<file path="src/rtl/canvas_access_arbiter.sv">
// canvas_access_arbiter
//   Owns the single-port 40x30 canvas cell RAM. In priority order it shares the
//   port between the VGA scan fetch, the brush writer (1x1 or 3x3 burst with
//   edge clipping) and the full-canvas clear sweeper.
// Ports:
//   clk, reset                 pixel clock, synchronous active-high reset
//   vga_req/col/row            fetch request, served in the same cycle
//   vga_valid/data             fetch result, one cycle later
//   draw_req/col/row/size/color, draw_ready   brush command handshake
//   clear_req                  full-canvas clear request
//   busy                       burst or sweep in progress
//   mem_en/we/addr/wdata/rdata RAM port (synchronous read, 1-cycle latency)
module canvas_access_arbiter #(
  parameter int                 COLS           = 40,
  parameter int                 ROWS           = 30,
  parameter int                 COLOR_W        = 3,
  parameter logic [COLOR_W-1:0] CLEAR_COLOR    = 3'b111,
  parameter bit                 CLEAR_ON_RESET = 1'b1
) (
  input  logic               clk,
  input  logic               reset,
  input  logic               vga_req,
  input  logic [5:0]         vga_col,
  input  logic [4:0]         vga_row,
  output logic               vga_valid,
  output logic [COLOR_W-1:0] vga_data,
  input  logic               draw_req,
  input  logic [5:0]         draw_col,
  input  logic [4:0]         draw_row,
  input  logic               draw_size,
  input  logic [COLOR_W-1:0] draw_color,
  output logic               draw_ready,
  input  logic               clear_req,
  output logic               busy,
  output logic               mem_en,
  output logic               mem_we,
  output logic [10:0]        mem_addr,
  output logic [COLOR_W-1:0] mem_wdata,
  input  logic [COLOR_W-1:0] mem_rdata
);
  localparam logic [10:0]       LAST_ADDR = 11'(COLS * ROWS - 1);
  localparam logic signed [6:0] COLS_S    = 7'(COLS);
  localparam logic signed [5:0] ROWS_S    = 6'(ROWS);

  typedef enum logic [1:0] {IDLE, BRUSH, CLEAR} state_t;

  state_t             state, state_nxt;
  logic [5:0]         b_col;
  logic [4:0]         b_row;
  logic               b_size;
  logic [COLOR_W-1:0] b_color;
  logic [3:0]         k, k_nxt;
  logic [10:0]        clr_addr, clr_addr_nxt;
  logic               accept_draw;

  logic               vga_valid_q;
  logic [COLOR_W-1:0] vga_hold;
  logic [10:0]        vga_addr;

  logic signed [6:0]  dx, slot_col;
  logic signed [5:0]  dy, slot_row;
  logic               slot_in, slot_last;
  logic [10:0]        slot_addr;

  assign vga_addr = 11'(11'(vga_row) * 11'(COLS)) + 11'(vga_col);

  // Brush offsets for slot k, row-major over the 3x3 window.
  always_comb begin
    dx = '0;
    dy = '0;
    if (b_size) begin
      case (k)
        4'd0, 4'd1, 4'd2: dy = -6'sd1;
        4'd3, 4'd4, 4'd5: dy = 6'sd0;
        default:          dy = 6'sd1;
      endcase
      case (k)
        4'd0, 4'd3, 4'd6: dx = -7'sd1;
        4'd1, 4'd4, 4'd7: dx = 7'sd0;
        default:          dx = 7'sd1;
      endcase
    end
  end

  // Coordinates are widened by one sign bit so that -1 and past-the-edge cells
  // are rejected rather than aliased onto the opposite edge.
  assign slot_col  = $signed({1'b0, b_col}) + dx;
  assign slot_row  = $signed({1'b0, b_row}) + dy;
  assign slot_in   = (slot_col >= 7'sd0) && (slot_col < COLS_S) &&
                     (slot_row >= 6'sd0) && (slot_row < ROWS_S);
  assign slot_addr = 11'(11'(slot_row[4:0]) * 11'(COLS)) + 11'(slot_col[5:0]);
  assign slot_last = !b_size || (k == 4'd8);

  // Port grant and next-state. VGA always wins the port; the FSM write slot
  // only proceeds on cycles without a fetch. Skipped (clipped) brush slots
  // need no port and advance regardless.
  always_comb begin
    mem_en       = 1'b0;
    mem_we       = 1'b0;
    mem_addr     = '0;
    mem_wdata    = '0;
    state_nxt    = state;
    k_nxt        = k;
    clr_addr_nxt = clr_addr;
    accept_draw  = 1'b0;
    if (!reset) begin
      if (vga_req) begin
        mem_en   = 1'b1;
        mem_addr = vga_addr;
      end
      case (state)
        IDLE: begin
          if (clear_req) begin
            state_nxt    = CLEAR;
            clr_addr_nxt = '0;
          end else if (draw_req) begin
            accept_draw = 1'b1;
            state_nxt   = BRUSH;
            k_nxt       = '0;
          end
        end
        BRUSH: begin
          if (!slot_in || !vga_req) begin
            if (slot_in) begin
              mem_en    = 1'b1;
              mem_we    = 1'b1;
              mem_addr  = slot_addr;
              mem_wdata = b_color;
            end
            if (slot_last) state_nxt = IDLE;
            else           k_nxt     = k + 4'd1;
          end
        end
        CLEAR: begin
          if (!vga_req) begin
            mem_en    = 1'b1;
            mem_we    = 1'b1;
            mem_addr  = clr_addr;
            mem_wdata = CLEAR_COLOR;
            if (clr_addr == LAST_ADDR) state_nxt    = IDLE;
            else                       clr_addr_nxt = clr_addr + 11'd1;
          end
        end
        default: state_nxt = IDLE;
      endcase
    end
  end

  always_ff @(posedge clk) begin
    if (reset) begin
      state       <= CLEAR_ON_RESET ? CLEAR : IDLE;
      k           <= '0;
      clr_addr    <= '0;
      b_col       <= '0;
      b_row       <= '0;
      b_size      <= 1'b0;
      b_color     <= '0;
      vga_valid_q <= 1'b0;
      vga_hold    <= '0;
    end else begin
      state       <= state_nxt;
      k           <= k_nxt;
      clr_addr    <= clr_addr_nxt;
      vga_valid_q <= vga_req;
      if (vga_valid_q) vga_hold <= mem_rdata;
      if (accept_draw) begin
        b_col   <= draw_col;
        b_row   <= draw_row;
        b_size  <= draw_size;
        b_color <= draw_color;
      end
    end
  end

  // RAM read data arrives the cycle after the fetch; pass it through while
  // valid and hold the last fetched colour otherwise.
  assign vga_valid  = vga_valid_q;
  assign vga_data   = vga_valid_q ? mem_rdata : vga_hold;
  assign draw_ready = !reset && (state == IDLE);
  assign busy       = (state != IDLE);

endmodule
</file>
<file path="config.mk">
export PLATFORM = asap7
export DESIGN_NAME = canvas_access_arbiter
export DESIGN_NICKNAME = d
export VERILOG_FILES = /design/src/rtl/canvas_access_arbiter.sv
export SDC_FILE = /design/constraint.sdc
export NUM_CORES = 1
export LEC_CHECK = 0
export BUFFER_PORTS_ARGS = -buffer_cell BUFx2_ASAP7_75t_R
export CORE_ASPECT_RATIO = 1.25
export CORE_MARGIN = 1
export CORE_UTILIZATION = 58
export CORNER = BC
export DETAILED_ROUTE_END_ITERATION = 10
export PLACE_DENSITY = 0.83
export SYNTH_ARGS = -nofsm -noshare
export SYNTH_HDL_FRONTEND = slang
export SYNTH_SLANG_ARGS = --single-unit
</file>
<file path="constraint.sdc">
# times in ps, capacitances in fF
create_clock -name clk -period 630 [get_ports clk]
set_clock_uncertainty 15 [all_clocks]
set_input_delay 31.5 -clock clk [delete_from_list [all_inputs] [get_ports clk]]
set_output_delay 31.5 -clock clk [all_outputs]
set_load 1 [all_outputs]
</file>
# == Yosys cells after proc, flatten, opt, wreduce, memory -nomap -nowiden ==
# Cells that the tools add are included.
# totals
reg_bits,36
input_bits,34
output_inout_bits,22
elab_cells,111
# op_classes
add_sub_neg,6
multipliers,2
n_lt_le_gt_ge,4
n_eq_ne,21
muxes,47
n_reduce_logical,22
# op_table
cell,count
two-way mux 11 bit,8
one-hot mux 11 bit (2 select lines),2
adder 11 x 6 -> 11 bit,2
inequality test 2 bit (second input constant),9
== test 4 x 3 -> 1 bit (second input constant),4
multiplier 5 x 3 -> 8 bit (second input constant),2
two-way mux 4 bit,4
two-way mux 3 bit,5
one-hot mux 7 bit (2 select lines),1
two-way mux 1 bit,13
two-way mux 2 bit,6
one-hot mux 6 bit (2 select lines),1
OR reduction 3 bit,4
adder 11 x 1 -> 11 bit (second input constant),1
== test 11 bit (second input constant),1
AND reduction 5 bit,2
== test 4 x 2 -> 1 bit (second input constant),2
one-hot mux 4 bit (2 select lines),1
adder 7 bit,1
greater-or-equal comparator 7 x 1 -> 1 bit (second input constant),1
< comparator 7 bit (second input constant),1
two-way mux 7 bit,1
adder 6 bit,1
greater-or-equal comparator 6 x 1 -> 1 bit (second input constant),1
18 further kinds,28

# == Longest topological paths before layout ==
# Gate-level depths: netlist (run 1).
# logic_depth
ltp_word,14
mapped_depth,18
ltp_nobuf,17

# == Worst setup path after synthesis (run 1) ==
# Ideal clock, no wire load.
# synth_path
kind,register to output
start,reg k[0]
end,out mem_addr[9]
arrival_time_ps,444.9
required_time_ps,583.5
slack_ps,138.6
path_stages_with_launch,17
n_path_buf,1
cell_sequence,DFFHQNx1 > BUFx6f > NOR2x2 > AND3x1 > OR3x1 > OR2x2 > FAx1 > FAx1 > INVx1 > XNOR2x2 > FAx1 > XNOR2x2 > XNOR2x2 > OR3x1 > FAx1 > AO222x2 > AND2x2
# synth_between
elab_chain_cells,14
elab_cells_between_ends,33
classes_between,add/sub (3); mul (1); order compare (4); eq/ne (7); mux (8); reduce/logical (10)
# synth_lines
item,line_no,text
"start, declared",52,"logic [3:0] k, k_nxt;"
"start signal, assigned",162,k <= k_nxt;
"parallel branches: the longest is 11 deep, another holds adder 11 x 6 -> 11 bit",--,
two-way mux 11 bit (*),123,if (!slot_in || !vga_req) begin
one-hot mux 11 bit (2 select lines) (*),111,case (state)
two-way mux 11 bit (*),106,if (!reset) begin
"end, declared",37,"output logic [10:0] mem_addr,"
# Every way passes the cells marked *.

# == Worst setup path in the final report (run 1) ==
# layout_path
start,reg k[1]
end,out mem_addr[9]
# Same word-level chain as after synthesis.

==> results.sh, run 1 <==
export IMPL_vdd_drop_max_uv=927
export IMPL_p_leak_uw=0.0324
export IMPL_crit_fanout=10
export IMPL_m3_wirelength_um=434
export IMPL_wire_per_inst_um=1.67
export IMPL_cp_slowest_stage_delay_ps=80
export IMPL_r2r_slack_ps=232
export IMPL_syn_inst=346
export IMPL_coreArea_um2=73.0
export IMPL_crit_path_end_kind="primary output"
export IMPL_gp_congestion=0.562
export IMPL_hold_path_class="input port to register"
export IMPL_cts_buffer_depth=2
export IMPL_nFillCells=389
export IMPL_initial_core_util_pct=59.7
export IMPL_outcome="finished, final reports clean"
export IMPL_required_ps=584
export IMPL_cts_root_buf="BUFx2"
export IMPL_synthTopCellsByCount="36 x DFFHQNx1, 32 x INVx1, 32 x NAND2x1"
export IMPL_clock_latency_ps=39
export IMPL_grt_max_degree=36
export IMPL_synth_warnings=1
export IMPL_max_clock_freq_mhz=1680
export IMPL_wl_m4_um=51
export IMPL_async_flop_share_pct=0
export IMPL_arrival_ps=550
export IMPL_cp_top_family="adder cells"
export IMPL_reg2reg_from="k[1]"
export IMPL_yosysTopAreaCell="DFFHQNx1"
export IMPL_cts_tree="built"
export IMPL_finalSetupViolCount=0
export IMPL_worstSetupStartpoint="k[1]"
export IMPL_area_growth_pct=14.7
export IMPL_ant_nets=0
export IMPL_synthTopCellsByArea="DFFHQNx1 24%, NAND2x1 6.4%, AND2x2 5.2%"
export IMPL_synth_area_um2=43.5
export IMPL_crit_buf_inv=2
export IMPL_dieArea_um2=114
export IMPL_num_vias=3229
export IMPL_tns_ps=0
export IMPL_rsz0062_at_grt="false"
export IMPL_syn_area_per_cell_um2=0.126
export IMPL_worstMarginPinSlew_ps=216
export IMPL_dp_hpwl_um=639
export IMPL_maxCapViolations=0
export IMPL_cts_max_level=2
export IMPL_critPathCapture="mem_addr[9]"
export IMPL_ioPinCount=56
export IMPL_layout_nets=450
export IMPL_finalHoldViolCount=0
export IMPL_cp_common_cell="FAx1"
export IMPL_post_route_cells_drive_above_1_share_pct=48.3
export IMPL_firstDrtPassIters=4
export IMPL_ys_seq_elements=36
export IMPL_slew_violations=0
export IMPL_netlist_cell_type_count=43
export IMPL_grt_pass1_wl_mm=1.34
export IMPL_worstSetupStartpointType="register"
export IMPL_r2r_end="k[3]"
export IMPL_path_class="register to primary output"
export IMPL_yosys_most_used_dff="DFFHQNx1"
export IMPL_cp_depth=14
export IMPL_powerDensity_nw_per_um2=3920
export IMPL_clkSinkCount=36
export IMPL_grt_ovfl_total=0
export IMPL_period_minus_slack_ps=596
export IMPL_num_antenna_cells=0
export IMPL_cts_inserted_buffers=5
export IMPL_reg2regPathDepth=14
export IMPL_postCtsResizedCells=0
export IMPL_hold_ws_ps=1.17
export IMPL_grtUsageTotal_pct=8.80
export IMPL_row_count=35
export IMPL_syn_nets=391
export IMPL_die_width_um=9.75
export IMPL_die_h_um=11.7
export IMPL_clkSlewWorstSetupHoldPaths_ps=26
export IMPL_seq_area_frac_synth_pct=24.1
export IMPL_m2_length_um=274
export IMPL_max_slew_margin_pct=32.5
export IMPL_drc=0
export IMPL_drtIter0Drc=98
export IMPL_synth_top_area_share_pct=24.1
export IMPL_wl_um=797
export IMPL_slowest_stage="FAx1"
export IMPL_grt_pass1_vias=3133
export IMPL_fin_crit_sh_pct=94.6
export IMPL_path_cells="NOR2x2 > AND3x1 > OR3x1 > OR2x2 > FAx1 > FAx1 > INVx1 > XNOR2x2 > FAx1 > OR3x1 > FAx1 > AO222x2 > AND2x2 > BUFx2"
export IMPL_port_buffers=55
export IMPL_synth_most_common_cell="DFFHQNx1"
export IMPL_via_per_inst=6.78
==> flip-flops by register name (all words and copies together), names as in the netlist <==
name,cells
k,4
vga_valid,1
b_col,6
vga_hold,3
state,2
b_color,3
b_row,5
b_size,1
clr_addr,11
==> timing repair <==
item	CTS	global route
hold buffers	16	2
setup buffers	0	0
hold endpoints to repair	16	2
==> cells by family (layout without fill, tap and decap cells) <==
kind of cell,Yosys count,count (layout),share of synthesized area [%]
buf+inv,54,114,7.87
simple gates,139,139,29.5
compound gates,75,75,21.8
flops,36,36,24.1
xor+xnor,31,31,11.6
fa+ha+maj,11,11,5.16
==> cells in the final DEF, fill, tap and decap left out, drive strengths merged, types with 5 or more instances in the layout <==
master and instances:
AND2 29, AO22 5, XNOR2 17, OAI21 10
AND4 5, AO21 7, OR2 13, AO222 6
AO221 6, OR3 14, INV 33, AND3 20
XOR2 14, NOR2 17, OA211 18, NAND2 32
AO32 5, DFFHQN 36, FA 11, BUF 81
OA21 8
==> per-layer routing <==
layer | track usage (%) | up-vias | share of wire [%]
M1 | - | 1281 | -
M2 | 17.0 | 1760 | 34
M3 | 20.1 | 143 | 54
M4 | 2.36 | 45 | 6.4
M5 | 2.93 | 0 | 4.5
M6 | 0 | 0 | 0
M7 | 0 | - | 0
==> worst min-delay path by stage <==
stage | end | slack (ps) | cells past startpoint | startpoint
detailed placement | vga_hold[0] | 31 | 2 | vga_hold[0]
finish | vga_hold[2] | 1 | 4 | mem_rdata[2]
CTS | vga_hold[1] | 0.02 | 4 | mem_rdata[1]
global route | vga_hold[2] | 0.9 | 4 | mem_rdata[2]
floorplan | b_col[0] | 28 | 1 | draw_col[0]
global placement | vga_hold[0] | 31 | 2 | vga_hold[0]
==> stage by stage <==
stage          cells  util [%]  total power, µW  setup WS [ps]  instance area, µm²
2_1_floorplan    346         -              119            139                43.5
3_3_place_gp     450      65.3              129           94.2                47.6
3_5_place_dp     450      65.3              129           77.0                47.6
4_1_cts          474      68.2              196           32.0                49.8
5_1_grt          476      68.4              201           8.17                49.9
6_report         476      68.4              196           33.9                49.9
==> report_power, final <==
part	internal, µW	switching (µW)
logic	23.4	17.5
clock network	37.6	30.2
registers	86.5	0.631
total	148	48.4
==> worst register-to-register path, delay by kind of cell, from the launching register on <==
family / cells / stage delay (ps)
compound gates: 2 / 53
xor+xnor: 3 / 68
fa+ha+maj: 2 / 59
flops: 1 / 67
simple gates: 7 / 131
==> final cells by class <==
class	instances	area [µm²]	share of cell area (%)
repair buffers	73	5.32	10.7
well taps	70	2.04	4.09
clock buffers	8	0.991	1.99
flip-flops and latches	36	10.5	21.0
multi-input cells	256	29.6	59.3
inverters	33	1.46	2.92
(Power assumes the default switching activity.)
==> run 2, diff against run 1 <==
--- a/config.mk
+++ b/config.mk
@@ -12,6 +12,7 @@
 export CORNER = BC
 export DETAILED_ROUTE_END_ITERATION = 10
 export PLACE_DENSITY = 0.83
+export SETUP_SLACK_MARGIN = 50.0
 export SYNTH_ARGS = -nofsm -noshare
 export SYNTH_HDL_FRONTEND = slang
 export SYNTH_SLANG_ARGS = --single-unit
==> results.sh, run 2 (synthesis gave the netlist of run 1 again) <==
export IMPL_ioPinCount=56
export IMPL_drtIter0Drc=72
export IMPL_arrival_ps=515
export IMPL_initial_core_util_pct=59.7
export IMPL_vdd_drop_max_uv=927
export IMPL_period_minus_slack_ps=562
export IMPL_crit_path_end_kind="primary output"
export IMPL_grt_pass1_vias=3142
export IMPL_stdcell_area_um2=50.2
export IMPL_coreArea_um2=73.0
export IMPL_required_ps=584
export IMPL_fin_cells=479
export IMPL_firstDrtPassIters=4
export IMPL_num_antenna_cells=0
export IMPL_gp_congestion=0.562
export IMPL_post_route_cells_drive_above_1_share_pct=49.4
export IMPL_finalHoldViolCount=0
export IMPL_ant_nets=0
export IMPL_cts_inserted_buffers=5
export IMPL_wire_per_inst_um=1.68
export IMPL_p_leak_uw=0.0331
export IMPL_rsz0062_at_grt="false"
export IMPL_m3_wirelength_um=444
export IMPL_tns_ps=0
export IMPL_grt_max_degree=36
export IMPL_via_per_inst=6.70
export IMPL_clkSinkCount=36
export IMPL_finalSetupViolCount=0
export IMPL_crit_fanout=9
export IMPL_grt_pass1_wl_mm=1.34
export IMPL_regMostFlops="clr_addr"
export IMPL_cts_tree="built"
export IMPL_outcome="finished, final reports clean"
export IMPL_layout_nets=453
export IMPL_path_class="register to primary output"
export IMPL_fin_crit_sh_pct=89.1
export IMPL_wl_um=807
export IMPL_largest_reg_flops=11
export IMPL_die_width_um=9.75
export IMPL_drc=0
export IMPL_clkSlewWorstSetupHoldPaths_ps=26
export IMPL_row_count=35
export IMPL_slew_violations=0
export IMPL_m2_length_um=274
export IMPL_numPlacedInstances=450
export IMPL_final_cell_mix="79 x BUFx2, 33 x DFFHQNx1, 32 x INVx1, 32 x NAND2x1, 26 x AND2x2"
export IMPL_maxCapViolations=0
export IMPL_hold_path_class="input port to register"
export IMPL_dieArea_um2=114
export IMPL_max_slew_margin_pct=33.2
export IMPL_mostFrequentLayoutCell="BUFx2"
export IMPL_area_growth_pct=15.4
export IMPL_num_vias=3207
export IMPL_grt_ovfl_total=0
export IMPL_clock_latency_ps=39
export IMPL_cts_buffer_depth=2
export IMPL_top_regs="clr_addr: 11 flops, b_col: 6 flops, b_row: 5 flops"
export IMPL_port_buffers=55
export IMPL_wl_m4_um=52
export IMPL_worstSetupStartpointType="register"
export IMPL_cts_max_level=2
export IMPL_whs_path_depth=4
export IMPL_fin_total_pwr_uw=196
export IMPL_grtUsageTotal_pct=8.85
export IMPL_cts_root_buf="BUFx2"
export IMPL_dp_hpwl_um=639
export IMPL_powerDensity_nw_per_um2=3900
export IMPL_worstMarginPinSlew_ps=214
export IMPL_max_clock_freq_mhz=1780
export IMPL_place_area_um2=47.6
export IMPL_die_h_um=11.7
export IMPL_reg2regPathDepth=15
[run 2: cell types whose count changed in the layout (fill, tap and decap cells not counted)]
cell      change
BUFx3         +3
DFFHQNx1      -3
DFFHQNx2      +3
[run 2: power breakdown]
part           leakage [µW]  internal [µW]  switching [µW]
Sequential          0.00602           86.5           0.624
Combinational        0.0262           23.4            17.5
Clock              0.000805           37.6            30.5
[run 2: layout make-up]
class,instances,area [µm²]
Inverter,33,1.46
Sequential cell,36,10.5
Timing Repair Buffer,76,5.58
Clock buffer,8,0.991
Multi-Input combinational cell,256,29.6
Fill cell,388,22.7
Tap cell,70,2.04
[run 2: repair_timing]
action,4_1_cts,5_1_grt
pin swaps,1,1
resized for setup,0,3
endpoints found under the hold margin,16,2
setup endpoints to repair,1,1
hold buffers,16,2
setup buffers,1,2
cloned,0,0
[run 2: per-stage QoR]
step / hold slack [ps] / utilization (%) / worst slack (ps)
final: 1.14 / 68.8 / 68.4
after global routing: 0.924 / 68.8 / 53.8
after CTS: 0.0213 / 68.3 / 53.5
after detailed placement: 31.5 / 65.3 / 77.0
after global placement: 30.7 / 65.3 / 94.2
after floorplan: 27.6 / - / 139
[run 2: routing by layer]
| layer | vias to the layer above | global-route usage [%] | share of wire (%) |
|---|---|---|---|
| M6 | 0 | 0 | 0 |
| M3 | 164 | 20.2 | 55 |
| M1 | 1286 | - | - |
| M5 | 0 | 2.93 | 4.5 |
| M2 | 1712 | 17.1 | 34 |
| M4 | 45 | 2.36 | 6.4 |
| M7 | - | 0 | 0 |
[run 2: path summary, 6_finish.rpt]
path	startpoint	end	slack, ps
max reg2reg	k[2]	k[2]	241
min reg2reg	vga_hold[0]	vga_hold[0]	32
min	mem_rdata[2]	vga_hold[2]	1
max	k[2]	mem_addr[9]	68
[run 2: worst max-delay path, cell delays in order, from the launching register on]
cell and delay [ps]:
DFFHQNx2 59, INVx1 16, AND3x1 16, OR3x1 23
OR2x2 20, FAx1 29, FAx1 28, XNOR2x2 28
XNOR2x1 21, XNOR2x1 22, AND3x2 28, FAx1 16
XNOR2x2 24, XNOR2x2 28, OR3x1 25, FAx1 30
AO222x2 32, AND2x2 14, BUFx2 15
